## config.mk

```make
export PLATFORM = asap7
export DESIGN_NAME = piso_tx_sched
export DESIGN_NICKNAME = d
export VERILOG_FILES = /design/src/rtl/piso_link_pkg.sv /design/src/rtl/rr_arbiter.sv /design/src/rtl/piso_tx_sched.sv
export SDC_FILE = /design/constraint.sdc
export NUM_CORES = 1
export LEC_CHECK = 0
export BUFFER_PORTS_ARGS = -buffer_cell BUFx2_ASAP7_75t_R
export CAP_MARGIN = 25
export CORE_MARGIN = 1.2
export CORE_UTILIZATION = 45
export CORNER = WC
export CTS_CLUSTER_DIAMETER = 25
export DETAILED_ROUTE_END_ITERATION = 8
export GPL_TIMING_DRIVEN = 1
export PLACE_DENSITY = 0.72
export SLEW_MARGIN = 25
export SYNTH_ARGS = -nofsm -noshare
export SYNTH_HDL_FRONTEND = slang
export SYNTH_SLANG_ARGS = --single-unit
```

## constraint.sdc

```tcl
# times in ps, capacitances in fF
create_clock -name i_pclk -period 1260 [get_ports i_pclk]
set_clock_uncertainty 15 [all_clocks]
set_input_delay 252 -clock i_pclk [delete_from_list [all_inputs] [get_ports i_pclk]]
set_output_delay 252 -clock i_pclk [all_outputs]
set_load 3 [all_outputs]
```

## src/rtl/piso_link_pkg.sv

```systemverilog
// Shared link definitions for the parallel-in/serial-out transmit path.
// Provides:
//   link_state_e   - link FSM state encoding (WAIT_LOCK / TRAIN / RUN)
//   Type*          - 2-bit word type codes carried in the top of every word
//   train_payload  - generator for the alternating 1010... training payload
package piso_link_pkg;

    typedef enum logic [1:0] {
        StWaitLock = 2'b00,
        StTrain    = 2'b01,
        StRun      = 2'b10
    } link_state_e;

    localparam logic [1:0] TypeIdle  = 2'b00;
    localparam logic [1:0] TypeTrain = 2'b01;
    localparam logic [1:0] TypeData  = 2'b10;

    localparam int unsigned MaxPayload = 64;

    // Alternating pattern over the low 'width' bits, with a 1 in the MSB
    // position (bit width-1). Bits at and above 'width' are zero.
    function automatic logic [MaxPayload-1:0] train_payload(input int unsigned width);
        logic [MaxPayload-1:0] pat;
        pat = '0;
        for (int unsigned i = 0; i < MaxPayload; i++) begin
            if (i < width) begin
                pat[i] = ((width - 1 - i) % 2 == 0);
            end
        end
        return pat;
    endfunction

endpackage

```

## src/rtl/rr_arbiter.sv

```systemverilog
// Combinational round-robin arbiter.
// Ports:
//   i_req  [NREQ]  - request vector
//   i_ptr  [CHW]   - index where the search starts (highest priority)
//   o_gnt  [NREQ]  - one-hot grant, or zero when no request is present
// NREQ is expected to be at least 2.
module rr_arbiter #(
    parameter int unsigned  NREQ = 4,
    localparam int unsigned CHW  = $clog2(NREQ)
) (
    input  logic [NREQ-1:0] i_req,
    input  logic [CHW-1:0]  i_ptr,
    output logic [NREQ-1:0] o_gnt
);

    localparam int unsigned IW = CHW + 1;

    logic [IW-1:0]  idx_w;
    logic [CHW-1:0] idx;
    logic           found;

    always_comb begin
        o_gnt = '0;
        found = 1'b0;
        idx_w = '0;
        idx   = '0;
        for (int unsigned i = 0; i < NREQ; i++) begin
            // Modulo-NREQ walk starting at the pointer; works for non-power-of-2 NREQ.
            idx_w = {1'b0, i_ptr} + IW'(i);
            if (idx_w >= IW'(NREQ)) begin
                idx_w = idx_w - IW'(NREQ);
            end
            idx = idx_w[CHW-1:0];
            if (!found && i_req[idx]) begin
                o_gnt[idx] = 1'b1;
                found      = 1'b1;
            end
        end
    end

endmodule

```

## src/rtl/piso_tx_sched.sv

```systemverilog
// Transmit scheduler feeding a serializer's parallel word input.
// Qualifies serializer lock, sends a training sequence, then multiplexes
// NREQ requesters onto the link with round-robin arbitration.
// Ports:
//   i_pclk        - parallel clock (all logic on rising edge)
//   i_rst_n       - asynchronous active-low reset
//   i_plock       - serializer parallel-lock indication
//   i_retrain     - single-cycle request to rerun training
//   i_req_valid   - per-requester valid
//   i_req_data    - payloads, requester k at [k*DWIDTH +: DWIDTH]
//   o_req_ready   - one-hot-or-zero grant (combinational)
//   o_pdata       - registered word {type, chan, payload} to the serializer
//   o_link_up     - high only in RUN
//   o_state       - current link state
module piso_tx_sched
    import piso_link_pkg::*;
#(
    parameter int unsigned  PWIDTH      = 20,
    parameter int unsigned  NREQ        = 4,
    parameter int unsigned  LOCK_CYC    = 16,
    parameter int unsigned  TRAIN_WORDS = 32,
    localparam int unsigned CHW         = $clog2(NREQ),
    localparam int unsigned DWIDTH      = PWIDTH - 2 - CHW
) (
    input  logic                   i_pclk,
    input  logic                   i_rst_n,
    input  logic                   i_plock,
    input  logic                   i_retrain,
    input  logic [NREQ-1:0]        i_req_valid,
    input  logic [NREQ*DWIDTH-1:0] i_req_data,
    output logic [NREQ-1:0]        o_req_ready,
    output logic [PWIDTH-1:0]      o_pdata,
    output logic                   o_link_up,
    output logic [1:0]             o_state
);

    localparam int unsigned LCW = $clog2(LOCK_CYC + 1);
    localparam int unsigned TCW = $clog2(TRAIN_WORDS + 1);

    localparam logic [LCW-1:0]        LockLast     = LCW'(LOCK_CYC - 1);
    localparam logic [TCW-1:0]        TrainLast    = TCW'(TRAIN_WORDS - 1);
    localparam logic [MaxPayload-1:0] TrainPayFull = train_payload(DWIDTH);
    localparam logic [PWIDTH-1:0]     IdleWord     = '0;
    localparam logic [PWIDTH-1:0]     TrainWord    =
        {TypeTrain, {CHW{1'b0}}, TrainPayFull[DWIDTH-1:0]};

    link_state_e       state_q;
    logic [LCW-1:0]    lock_cnt_q;
    logic [TCW-1:0]    train_cnt_q;
    logic [CHW-1:0]    ptr_q;
    logic [PWIDTH-1:0] pdata_q;

    logic [NREQ-1:0]   req_eff;
    logic [NREQ-1:0]   gnt;
    logic              gnt_any;
    logic [CHW-1:0]    gnt_idx;
    logic [PWIDTH-1:0] data_word;

    // Grants are withheld on a retrain cycle: the next word is a TRAIN word,
    // so an accepted payload would be dropped.
    always_comb begin
        req_eff = '0;
        if (state_q == StRun && i_plock && !i_retrain) begin
            req_eff = i_req_valid;
        end
    end

    rr_arbiter #(
        .NREQ (NREQ)
    ) u_arb (
        .i_req (req_eff),
        .i_ptr (ptr_q),
        .o_gnt (gnt)
    );

    always_comb begin
        gnt_any = |gnt;
        gnt_idx = '0;
        for (int unsigned k = 0; k < NREQ; k++) begin
            if (gnt[k]) begin
                gnt_idx = CHW'(k);
            end
        end
        data_word = {TypeData, gnt_idx, i_req_data[gnt_idx*DWIDTH +: DWIDTH]};
    end

    always_ff @(posedge i_pclk or negedge i_rst_n) begin
        if (!i_rst_n) begin
            state_q     <= StWaitLock;
            lock_cnt_q  <= '0;
            train_cnt_q <= '0;
            ptr_q       <= '0;
            pdata_q     <= IdleWord;
        end else begin
            case (state_q)
                StWaitLock: begin
                    pdata_q     <= IdleWord;
                    train_cnt_q <= '0;
                    if (!i_plock) begin
                        lock_cnt_q <= '0;
                    end else if (lock_cnt_q == LockLast) begin
                        state_q    <= StTrain;
                        lock_cnt_q <= '0;
                        pdata_q    <= TrainWord;
                    end else begin
                        lock_cnt_q <= lock_cnt_q + LCW'(1);
                    end
                end
                StTrain, StRun: begin
                    lock_cnt_q <= '0;
                    if (!i_plock) begin
                        state_q     <= StWaitLock;
                        train_cnt_q <= '0;
                        pdata_q     <= IdleWord;
                    end else if (i_retrain) begin
                        state_q     <= StTrain;
                        train_cnt_q <= '0;
                        pdata_q     <= TrainWord;
                    end else if (state_q == StTrain) begin
                        if (train_cnt_q == TrainLast) begin
                            state_q     <= StRun;
                            train_cnt_q <= '0;
                            pdata_q     <= IdleWord;
                        end else begin
                            train_cnt_q <= train_cnt_q + TCW'(1);
                            pdata_q     <= TrainWord;
                        end
                    end else if (gnt_any) begin
                        pdata_q <= data_word;
                        ptr_q   <= (gnt_idx == CHW'(NREQ - 1)) ? '0 : gnt_idx + CHW'(1);
                    end else begin
                        pdata_q <= IdleWord;
                    end
                end
                default: begin
                    state_q     <= StWaitLock;
                    lock_cnt_q  <= '0;
                    train_cnt_q <= '0;
                    pdata_q     <= IdleWord;
                end
            endcase
        end
    end

    assign o_req_ready = gnt;
    assign o_pdata     = pdata_q;
    assign o_state     = state_q;
    assign o_link_up   = (state_q == StRun);

endmodule
```

==> summary.txt, run 1 <==
Critical path
  – Crit path required time: ~990 ps
  – Arr. time, crit path: around 630 ps
  – Flop2flop setup slack: about 630 ps
  – CP max FO: 18
  – Worst Setup End Kind: output port
  – Kind of critical path: in2out
  – Startpoint types: input port
  – CP max stage cell: NAND2x1
  – Worst path cell trace: BUFx2 > INVx1 > AND4x1 > OA211x2 > NAND2x1 > INVx1 > BUFx2
  – Crit path largest cell delay: between 100 and 150 ps
  – CP delay by family, top: simple AND/OR/NAND/NOR gates
  – Worst Path Buf+Inv: 4

Yosys
  – Synth Area per Inst: between 0.1 and 0.15 µm²
  – Largest family of logic cells by synthesized area: compound AO/OA/AOI/OAI gates
  – Yosys warning total: 1
  – Yosys top cell by area: DFFASRHQNx1
  – Xor/xnor share of the synthesized area: 0.0157
  – Simple-gate area share of the yosys netlist: 0.156
  – Yosys reg bits: 35
  – Compound-Gate Fraction of Synth Area: 0.270
  – Synth area leaders: DFFASRHQNx1, OA22x2, OA211x2
  – Synth Instances: between 200 and 250
  – Post-synthesis cell type count: 31
  – Top post-synthesis cells by count: DFFASRHQNx1, INVx1, OA22x2
  – Register area share after synthesis: 0.432
  – Post-Syn Area: slightly above 30 µm²
  – Top_reg_cell synth: DFFASRHQNx1
  – Ys async rst share: 1.00
  – Area share of the largest cell type after synthesis: 0.432
  – Count leader, synth: DFFASRHQNx1
  – Adder-cell share of the synthesized area: 0

STA
  – Final hold slack: roughly 81 ps
  – Worst Tran Pin Value: roughly 210 ps
  – RSZ-0062 raised after global routing: false
  – Post-layout minimum cycle time: between 800 and 900 ps
  – Slew margin rel.: 0.341
  – TNS Setup: 0 ps
  – Max Clock Freq: 1110 MHz
  – Slew Viols, Final: 0
  – Setup ws final: between 300 and 400 ps
  – Final worst-path cycle share: 0.714
  – Final Hold Fails: 0
  – Final setup viols: 0

Floorplan
  – Core Area: roughly 66 µm²
  – Chip width: ~11 µm
  – Die area: approximately 110 µm²
  – Row count: 30
  – Die Ht: about 11 µm
  – Initial Util: 0.462
  – Num ports: 99

Cells and area
  – Synth-to-Final Area Change: 29.9%
  – Fin cells: approximately 400
  – # nets final: ~400
  – Share of layout cells above drive strength 1: 0.495
  – N_diodes: 0
  – # fillers: 407
  – Final cell utilization of the core: 0.600
  – Design area: 39.9 µm²

Placement
  – PortBufs: ~100
  – Placed cell area: 39.1 µm²
  – GP Congestion: roughly 0.53
  – Placed Cells incl. Taps: approximately 390
  – Post-Place Worst Slack: ~360 ps
  – DPL Wire Length: ~600 µm

Pwr
  – Max VDD drop: 0.369 mV
  – Pwr dens: 940 nW/µm²
  – Leak Pwr: about 460 nW
  – Total Power: between 30 and 40 µW

Drt
  – Post-DR wirelength/cell: 1.87 µm
  – Initial DRT Pass Iterations: 4
  – Vias: about 2500
  – Detailed Route WL: 733 µm
  – Vias per cell: 6.32
  – DRT iter0 DRCs: 84
  – Routed Antenna Nets: 0
  – Remaining DRCs: 0

CTS
  – Post-cts resize count: 0
  – H-tree levels: 2
  – CTS Hold Bufs: 0
  – Clock sink total: 35
  – CTS tree: done
  – CTS Root Cell: BUFx2
  – Cts bufs inserted: 5
  – Post-CTS Setup Repair Bufs: 0
  – Clock latency on the worst-skew pair: ~76 ps
  – CTS clk-pin slew, worst paths: a little under 50 ps
  – Maximum clock path buffer count: 2

Global routing
  – Largest net degree at the start of global routing: 19
  – Global-route usage over all layers: 0.0790
  – First-pass GRT wire length: 1140 µm
  – Number of global-route vias before repair: between 2000 and 2500
  – GRT Residual Overflow: 0

Status
  – Outcome: completed

Run
  – MaxCap Viol Count: 0

Min path
  – Hold Crit Class: reg2reg
[logic make-up after synthesis]
group                     Yosys count
other                               1
and+or+nand+nor                    51
buffers and inverters              54
DFF                                35
AOI/OAI and AO/OA                  69
xor gates and xnor gates            3
[report_power, final]
part	switching (mW)	total (mW)	leakage, nW	internal, mW
clock	0.00833	0.0162	12.3	0.00786
combinational	0.00261	0.00628	382	0.00329
sequential	0.000238	0.0150	66.1	0.0147
total	0.0112	0.0375	460	0.0259
[per-layer routing]
layer  GRT usage  wire length [µm]
M2         0.180               268
M3         0.144               314
M4        0.0283               102
M5        0.0380                47
M6             0                 0
M7             0                 0
[placed cells by master, fill, tap and decap left out, drive strengths merged, types with 2 or more instances in the layout]
cell | netlist | routed
AND2 | 9 | 9
AND3 | 9 | 9
AND4 | 2 | 2
AND5 | 2 | 2
AO21 | 12 | 12
AO221 | 8 | 8
BUF | 21 | 107
DFFASRHQN | 35 | 35
INV | 33 | 33
NAND2 | 4 | 4
NAND3 | 2 | 2
NOR2 | 5 | 5
OA21 | 12 | 12
OA211 | 13 | 13
OA22 | 16 | 16
OAI21 | 6 | 6
OR3 | 15 | 15
TIEHI | 1 | 35
XOR2 | 3 | 3
[worst register-to-register path: stages, from the launching register on]
cell	delay, ps
DFFASRHQNx1	128
INVx3	32
AND4x1	98
AND2x4	51
OAI21x1	70
INVx4	30
AO21x2	68
OR3x1	68
OA211x2	51
[worst paths after layout]
path                                          from                         end  cells after the start
hold / removal             lock_cnt_q[4]$_DFF_PN0_     lock_cnt_q[4]$_DFF_PN0_                      2
setup / recovery                         i_retrain              o_req_ready[3]                      7
hold reg to reg            lock_cnt_q[4]$_DFF_PN0_     lock_cnt_q[4]$_DFF_PN0_                      2
setup reg to reg            o_state[1]$_DFFE_PN0P_        o_pdata[6]$_DFF_PN0_                      8
min in group asynchronous                  i_rst_n     lock_cnt_q[3]$_DFF_PN0_                      1
max in group asynchronous                  i_rst_n  train_cnt_q[3]$_DFFE_PN0P_                      3
[final cells by class]
type | instances | area (µm²) | share of cell area
clock buffers | 7 | 0.744 | 0.0186
inverters | 33 | 1.53 | 0.0384
multi-input cells | 123 | 13.6 | 0.340
flip-flops and latches | 35 | 13.3 | 0.333
well taps | 60 | 1.75 | 0.0439
tie cells | 35 | 1.53 | 0.0384
repair buffers | 100 | 7.49 | 0.188
[state kept, by name (all words and copies together) (netlist names)]
signal	flops
o_state	2
lock_cnt_q	5
o_pdata	20
train_cnt_q	6
ptr_q	2
Note: power is estimated with default switching activity, not from simulation.
==> run 2: changes to the inputs <==
Settings changed: PLACE_DENSITY 0.72 to 0.75.
Clock period 1260 ps to 780 ps, I/O delays scaled along.
==> run 2 against run 1 <==
Effect of this change:
- sequential cell count unchanged
- setup slack got worse by 260 ps
- power increased by 56%
- sequential power rose by 61%
- clock power increased by 52%
- utilization is 0.22 points lower
- count of clock-buffer cells in the layout increased by 1
- design area is 0.37% lower
- first-iteration DRC count down 15%
- critical path type is now reg2out
- largest power group unchanged
==> summary.txt, run 2 (synthesis gave the netlist of run 1 again) <==
Status
  – Outcome: completed (unchanged)

Global routing
  – First-pass GRT wire length: 1130 µm (was 1140 µm)
  – Number of global-route vias before repair: 2382 (was 2391)
  – GRT Residual Overflow: 0 (unchanged)
  – Global-route usage over all layers: 0.0787 (was 0.0790)
  – Largest net degree at the start of global routing: 36 (was 19)

STA
  – Worst Tran Pin Value: 162 ps (was 211 ps)
  – Final hold slack: 79.2 ps (was 81.5 ps)
  – Slew Viols, Final: 0 (unchanged)
  – Post-layout minimum cycle time: around 680 ps
  – TNS Setup: 0 ps (unchanged)
  – Final Hold Fails: 0 (unchanged)
  – RSZ-0062 raised after global routing: false (unchanged)
  – Max Clock Freq: roughly 1500 MHz
  – Slew margin rel.: 0.493 (was 0.341)
  – Final worst-path cycle share: 0.875
  – Final setup viols: 0 (unchanged)

Run
  – MaxCap Viol Count: 0 (unchanged)

Cells and area
  – Most common cell after layout, fill and taps aside: BUFx2 (unchanged)
  – Largest register FFs: 20 (unchanged)
  – N_diodes: 0 (unchanged)
  – # nets final: 406 (was 405)
  – Most frequent cells in the layout: BUFx2, DFFASRHQNx1, TIEHIx1 (unchanged)
  – Design area: 39.7 µm² (was 39.9 µm²)
  – Share of layout cells above drive strength 1: 0.499 (was 0.495)
  – Synth-to-Final Area Change: 29.4% (was 29.9%)
  – Fin cells: 395 (was 393)

Critical path
  – CP max FO: 18 (unchanged)
  – Flop2flop setup slack: 206 ps (was 626 ps)
  – Startpoint types: flip-flop (was input port)
  – Kind of critical path: reg2out (was in2out)
  – Arr. time, crit path: 512 ps (was 633 ps)
  – Crit path required time: 609 ps (was 993 ps)
  – Crit path largest cell delay: 134 ps (was 102 ps)
  – Worst path cell trace: AND2x2 > AND5x1 > OA21x2 > OR2x2 > INVx2 > BUFx2 (was BUFx2 > INVx1 > AND4x1 > OA211x2 > NAND2x1 > INVx1 > BUFx2)
  – CP max stage cell: DFFASRHQNx1 (was NAND2x1)
  – Worst Setup End Kind: output port (unchanged)

Floorplan
  – Row count: 30 (unchanged)
  – Chip width: 10.7 µm (unchanged)
  – Initial Util: 0.462 (unchanged)
  – Core Area: 66.5 µm² (unchanged)
  – Num ports: 99 (unchanged)
  – Die area: 114 µm² (unchanged)
  – Die Ht: 10.7 µm (unchanged)

CTS
  – Cts bufs inserted: 5 (unchanged)
  – CTS Hold Bufs: 0 (unchanged)
  – CTS Root Cell: BUFx2 (unchanged)
  – Clock sink total: 35 (unchanged)
  – Post-cts resize count: 0 (unchanged)
  – CTS tree: done (unchanged)
  – H-tree levels: 2 (unchanged)
  – Clock latency on the worst-skew pair: 76 ps (about the same)
  – Post-CTS Setup Repair Bufs: 0 (unchanged)
  – Maximum clock path buffer count: 2 (unchanged)
  – CTS clk-pin slew, worst paths: 49 ps (was 48 ps)

Placement
  – DPL Wire Length: 573 µm (was 598 µm)
  – Placed cell area: 39.0 µm² (was 39.1 µm²)
  – PortBufs: 98 (unchanged)
  – Placed Cells incl. Taps: 387 (was 386)
  – GP Congestion: 0.521 (was 0.530)

Drt
  – DRT iter0 DRCs: 71 (was 84)
  – Vias: 2451 (was 2485)
  – Routed Antenna Nets: 0 (unchanged)
  – Initial DRT Pass Iterations: 4 (unchanged)
  – M3 WL: 308 µm (was 314 µm)
  – Wire length on M4: 100 µm (was 102 µm)
  – DRT M2 WL: 253 µm (was 268 µm)
  – Vias per cell: 6.21 (was 6.32)
  – Remaining DRCs: 0 (unchanged)
  – Post-DR wirelength/cell: 1.85 µm (was 1.87 µm)
  – Detailed Route WL: 731 µm (was 733 µm)

Pwr
  – Total Power: 58.4 µW (was 37.5 µW)
  – Leak Pwr: 457 nW (was 460 nW)
  – Max VDD drop: 0.553 mV (was 0.369 mV)
  – Pwr dens: 1470 nW/µm² (was 940 nW/µm²)

Min path
  – Hold Crit Class: in2async (was reg2reg)
[run 2: cell types whose count changed in the layout (fill, tap and decap cells not counted)]
| cell | before | now |
|---|---|---|
| BUFx10 | 2 | 1 |
| BUFx2 | 103 | 107 |
| BUFx3 | 0 | 1 |
| BUFx6f | 1 | 0 |
| BUFx8 | 1 | 0 |
[run 2: stage by stage]
step                      setup slack [ps]   util
after detailed placement               134  0.587
after global placement                 140  0.587
after floorplan                        173      -
after CTS                             94.4  0.598
final                                 97.1  0.598
after global routing                  76.2  0.598
[run 2: final cells by class]
type / count / area [µm²]
Clock buffer: 8 / 0.714
Fill cell: 384 / 26.7
Inverter: 33 / 1.53
Multi-Input combinational cell: 123 / 13.6
Sequential cell: 35 / 13.3
Tap cell: 60 / 1.75
Tie cell: 35 / 1.53
Timing Repair Buffer: 101 / 7.38
[run 2: worst max-delay path, delay by kind of cell (launching register included)]
family,cells,cell delay [ps]
buf+inv,2,93
flops,1,134
compound gates,1,50
simple gates,3,156
[run 2: path summary, 6_finish.rpt]
path | startpoint | to | depth (start not counted)
worst max-delay path | ptr_q[0]$_DFFE_PN0P_ | o_req_ready[1] | 6
worst min-delay path | i_rst_n | o_pdata[18]$_DFF_PN0_ | 1
worst max register to register | o_state[1]$_DFFE_PN0P_ | o_pdata[14]$_DFF_PN0_ | 9
worst min register to register | lock_cnt_q[4]$_DFF_PN0_ | lock_cnt_q[4]$_DFF_PN0_ | 2
max in group asynchronous | i_rst_n | o_pdata[12]$_DFF_PN0_ | 1
min in group i_pclk | lock_cnt_q[4]$_DFF_PN0_ | lock_cnt_q[4]$_DFF_PN0_ | 2
[run 2: power breakdown]
group / leakage [nW] / total (mW) / internal (mW) / switching [mW]
Combinational: 380 / 0.00952 / 0.00499 / 0.00415
Clock: 10.8 / 0.0246 / 0.0112 / 0.0134
Sequential: 66.1 / 0.0242 / 0.0238 / 0.000400
Total: 457 / 0.0584 / 0.0400 / 0.0179
[run 2: metal layers]
layer	global-route usage	vias to the layer above	share of wire
M1	-	946	-
M6	0	0	0
M2	0.177	1245	0.35
M3	0.139	207	0.42
M7	0	-	0
M4	0.0251	53	0.14
M5	0.0495	0	0.096
==> run 3: changes to the inputs <==
Settings changed: PLACE_DENSITY 0.75 to 0.72.
Clock period 780 ps to 830 ps, I/O delays scaled along.
==> run 3 against run 2 <==
Effect of this change:
- register-to-register slack got worse by 5 ps
- utilization fell by 0.18 points
- clock power barely moved
- via count did not move
- sequential cell count did not move
- global-route usage fell by 0.46 points
- largest power group unchanged
- highest routed layer unchanged
==> summary.txt, run 3 (synthesis gave the netlist of run 1 again) <==
Drt
  – Initial DRT Pass Iterations: 3 (was 4)
  – Routed Antenna Nets: 0 (unchanged)
  – Detailed Route WL: 697 µm (was 731 µm)
  – Remaining DRCs: 0 (unchanged)
  – DRT iter0 DRCs: 92 (was 71)
  – Vias: 2451 (unchanged)
  – Post-DR wirelength/cell: 1.78 µm (was 1.85 µm)
  – Vias per cell: 6.25 (was 6.21)

Global routing
  – GRT Residual Overflow: 0 (unchanged)
  – Number of global-route vias before repair: 2245 (was 2382)
  – Global-route usage over all layers: 0.0741 (was 0.0787)
  – Largest net degree at the start of global routing: 36 (unchanged)
  – First-pass GRT wire length: 1070 µm (was 1130 µm)

STA
  – Post-layout minimum cycle time: around 740 ps
  – Final worst-path cycle share: 0.887
  – Slew margin rel.: 0.304 (was 0.493)
  – TNS Setup: 0 ps (unchanged)
  – Max Clock Freq: 1360 MHz
  – RSZ-0062 raised after global routing: false (unchanged)
  – Final Hold Fails: 0 (unchanged)
  – Worst Tran Pin Value: 223 ps (was 162 ps)
  – Setup ws final: 94.1 ps (was 97.1 ps)
  – Slew Viols, Final: 0 (unchanged)
  – Final setup viols: 0 (unchanged)

Cells and area
  – Synth-to-Final Area Change: 29.0% (was 29.4%)
  – # nets final: 404 (was 406)
  – N_diodes: 0 (unchanged)
  – Most common cell after layout, fill and taps aside: BUFx2 (unchanged)
  – Share of layout cells above drive strength 1: 0.494 (was 0.499)
  – Most frequent cells in the layout: BUFx2, DFFASRHQNx1, TIEHIx1 (unchanged)
  – Largest register FFs: 20 (unchanged)

CTS
  – Clock sink total: 35 (unchanged)
  – Clock latency on the worst-skew pair: 76 ps (about the same)
  – CTS Root Cell: BUFx2 (unchanged)
  – Cts bufs inserted: 5 (unchanged)
  – CTS tree: done (unchanged)
  – Post-CTS Setup Repair Bufs: 0 (unchanged)
  – H-tree levels: 2 (unchanged)
  – Post-cts resize count: 0 (unchanged)
  – Maximum clock path buffer count: 2 (unchanged)
  – CTS Hold Bufs: 0 (unchanged)
  – CTS clk-pin slew, worst paths: 48 ps (was 49 ps)

Pwr
  – Leak Pwr: 455 nW (was 457 nW)
  – Int Pwr: 39.0 µW (was 40.0 µW)
  – Power share of the combinational group: 0.159 (was 0.163)
  – Sw frac: 0.297 (was 0.307)
  – Switching power total: 16.7 µW (was 17.9 µW)
  – Max VDD drop: 0.533 mV (was 0.553 mV)
  – Flop pwr share: 0.406 (was 0.415)
  – Clock group share of total power: 0.435 (was 0.422)
  – Pwr dens: 1410 nW/µm² (was 1470 nW/µm²)

Critical path
  – CP max stage cell: DFFASRHQNx1 (unchanged)
  – Worst path cell trace: INVx3 > AND4x1 > NAND3x1 > OR2x2 > INVx2 > BUFx2 (was AND2x2 > AND5x1 > OA21x2 > OR2x2 > INVx2 > BUFx2)
  – Worst Setup End Kind: output port (unchanged)
  – Startpoint types: flip-flop (unchanged)
  – Arr. time, crit path: 555 ps (was 512 ps)
  – CP max FO: 18 (unchanged)
  – Kind of critical path: reg2out (unchanged)
  – CP delay by family, top: simple AND/OR/NAND/NOR gates (unchanged)
  – Crit path required time: 649 ps (was 609 ps)
  – Worst Path Buf+Inv: 3 (was 2)
  – Crit path largest cell delay: 127 ps (was 134 ps)

Floorplan
  – Die Ht: 10.7 µm (unchanged)
  – Num ports: 99 (unchanged)
  – Row count: 30 (unchanged)
  – Core Area: 66.5 µm² (unchanged)
  – Initial Util: 0.462 (unchanged)
  – Die area: 114 µm² (unchanged)
  – Chip width: 10.7 µm (unchanged)

Status
  – Outcome: completed (unchanged)

Placement
  – DPL Wire Length: 544 µm (was 573 µm)
  – GP Congestion: 0.532 (was 0.521)
  – PortBufs: 98 (unchanged)
  – Post-Place Worst Slack: 112 ps (was 134 ps)

Min path
  – Hold Crit Class: reg2reg (was in2async)

Run
  – MaxCap Viol Count: 0 (unchanged)
-- run 3: cell types whose count changed in the layout (fill, tap and decap cells not counted) --
cell   delta
BUFx8     +1
BUFx2     -4
-- run 3: worst paths after layout --
| path | start | end | slack (ps) | depth (start not counted) |
|---|---|---|---|---|
| setup reg to reg | o_state[1]$_DFFE_PN0P_ | o_pdata[4]$_DFF_PN0_ | 202 | 8 |
| hold / removal | lock_cnt_q[4]$_DFF_PN0_ | lock_cnt_q[4]$_DFF_PN0_ | 82 | 2 |
| max in group asynchronous | i_rst_n | lock_cnt_q[1]$_DFF_PN0_ | 663 | 1 |
| min in group asynchronous | i_rst_n | o_pdata[18]$_DFF_PN0_ | 87 | 1 |
| hold reg to reg | lock_cnt_q[4]$_DFF_PN0_ | lock_cnt_q[4]$_DFF_PN0_ | 82 | 2 |
| setup / recovery | o_state[1]$_DFFE_PN0P_ | o_req_ready[1] | 94 | 6 |
-- run 3: final cells by class --
type / instances / area (µm²)
Inverter: 33 / 1.53
Timing Repair Buffer: 99 / 7.23
Fill cell: 390 / 26.9
Sequential cell: 35 / 13.3
Tie cell: 35 / 1.53
Tap cell: 60 / 1.75
Multi-Input combinational cell: 123 / 13.6
Clock buffer: 7 / 0.744
-- run 3: power by group through the flow --
stage               clock network [mW]  logic, mW  registers (mW)
detailed placement                   0    0.00881          0.0235
floorplan                            0    0.00306          0.0235
global placement                     0    0.00875          0.0235
global route                    0.0259    0.00942          0.0228
CTS                             0.0248    0.00885          0.0228
finish                          0.0244    0.00889          0.0228
-- run 3: routing by layer --
metal,GRT usage,vias to the layer above,wire [µm]
M1,-,941,-
M2,0.172,1285,266
M3,0.131,181,293
M4,0.0301,44,92
M5,0.0346,0,44
M6,0,0,0
M7,0,-,0
-- run 3: stage by stage --
step / utilization / total power, mW / hold WS, ps / std cells / instance area [µm²]
6_report: 0.596 / 0.0561 / 81.8 / 392 / 39.6
3_3_place_gp: 0.585 / 0.0323 / 82.9 / 385 / 38.9
2_1_floorplan: - / 0.0266 / 77.8 / 247 / 32.2
3_5_place_dp: 0.585 / 0.0324 / 80.8 / 385 / 38.9
4_1_cts: 0.596 / 0.0564 / 82.2 / 392 / 39.6
5_1_grt: 0.596 / 0.0581 / 86.9 / 392 / 39.6
-- run 3: worst register-to-register path, delay by kind of cell (launching register included) --
family	cells	stage delay, ps
and+or+nand+nor	3	213
AOI/OAI and AO/OA	3	189
DFF	1	127
buffers and inverters	2	61
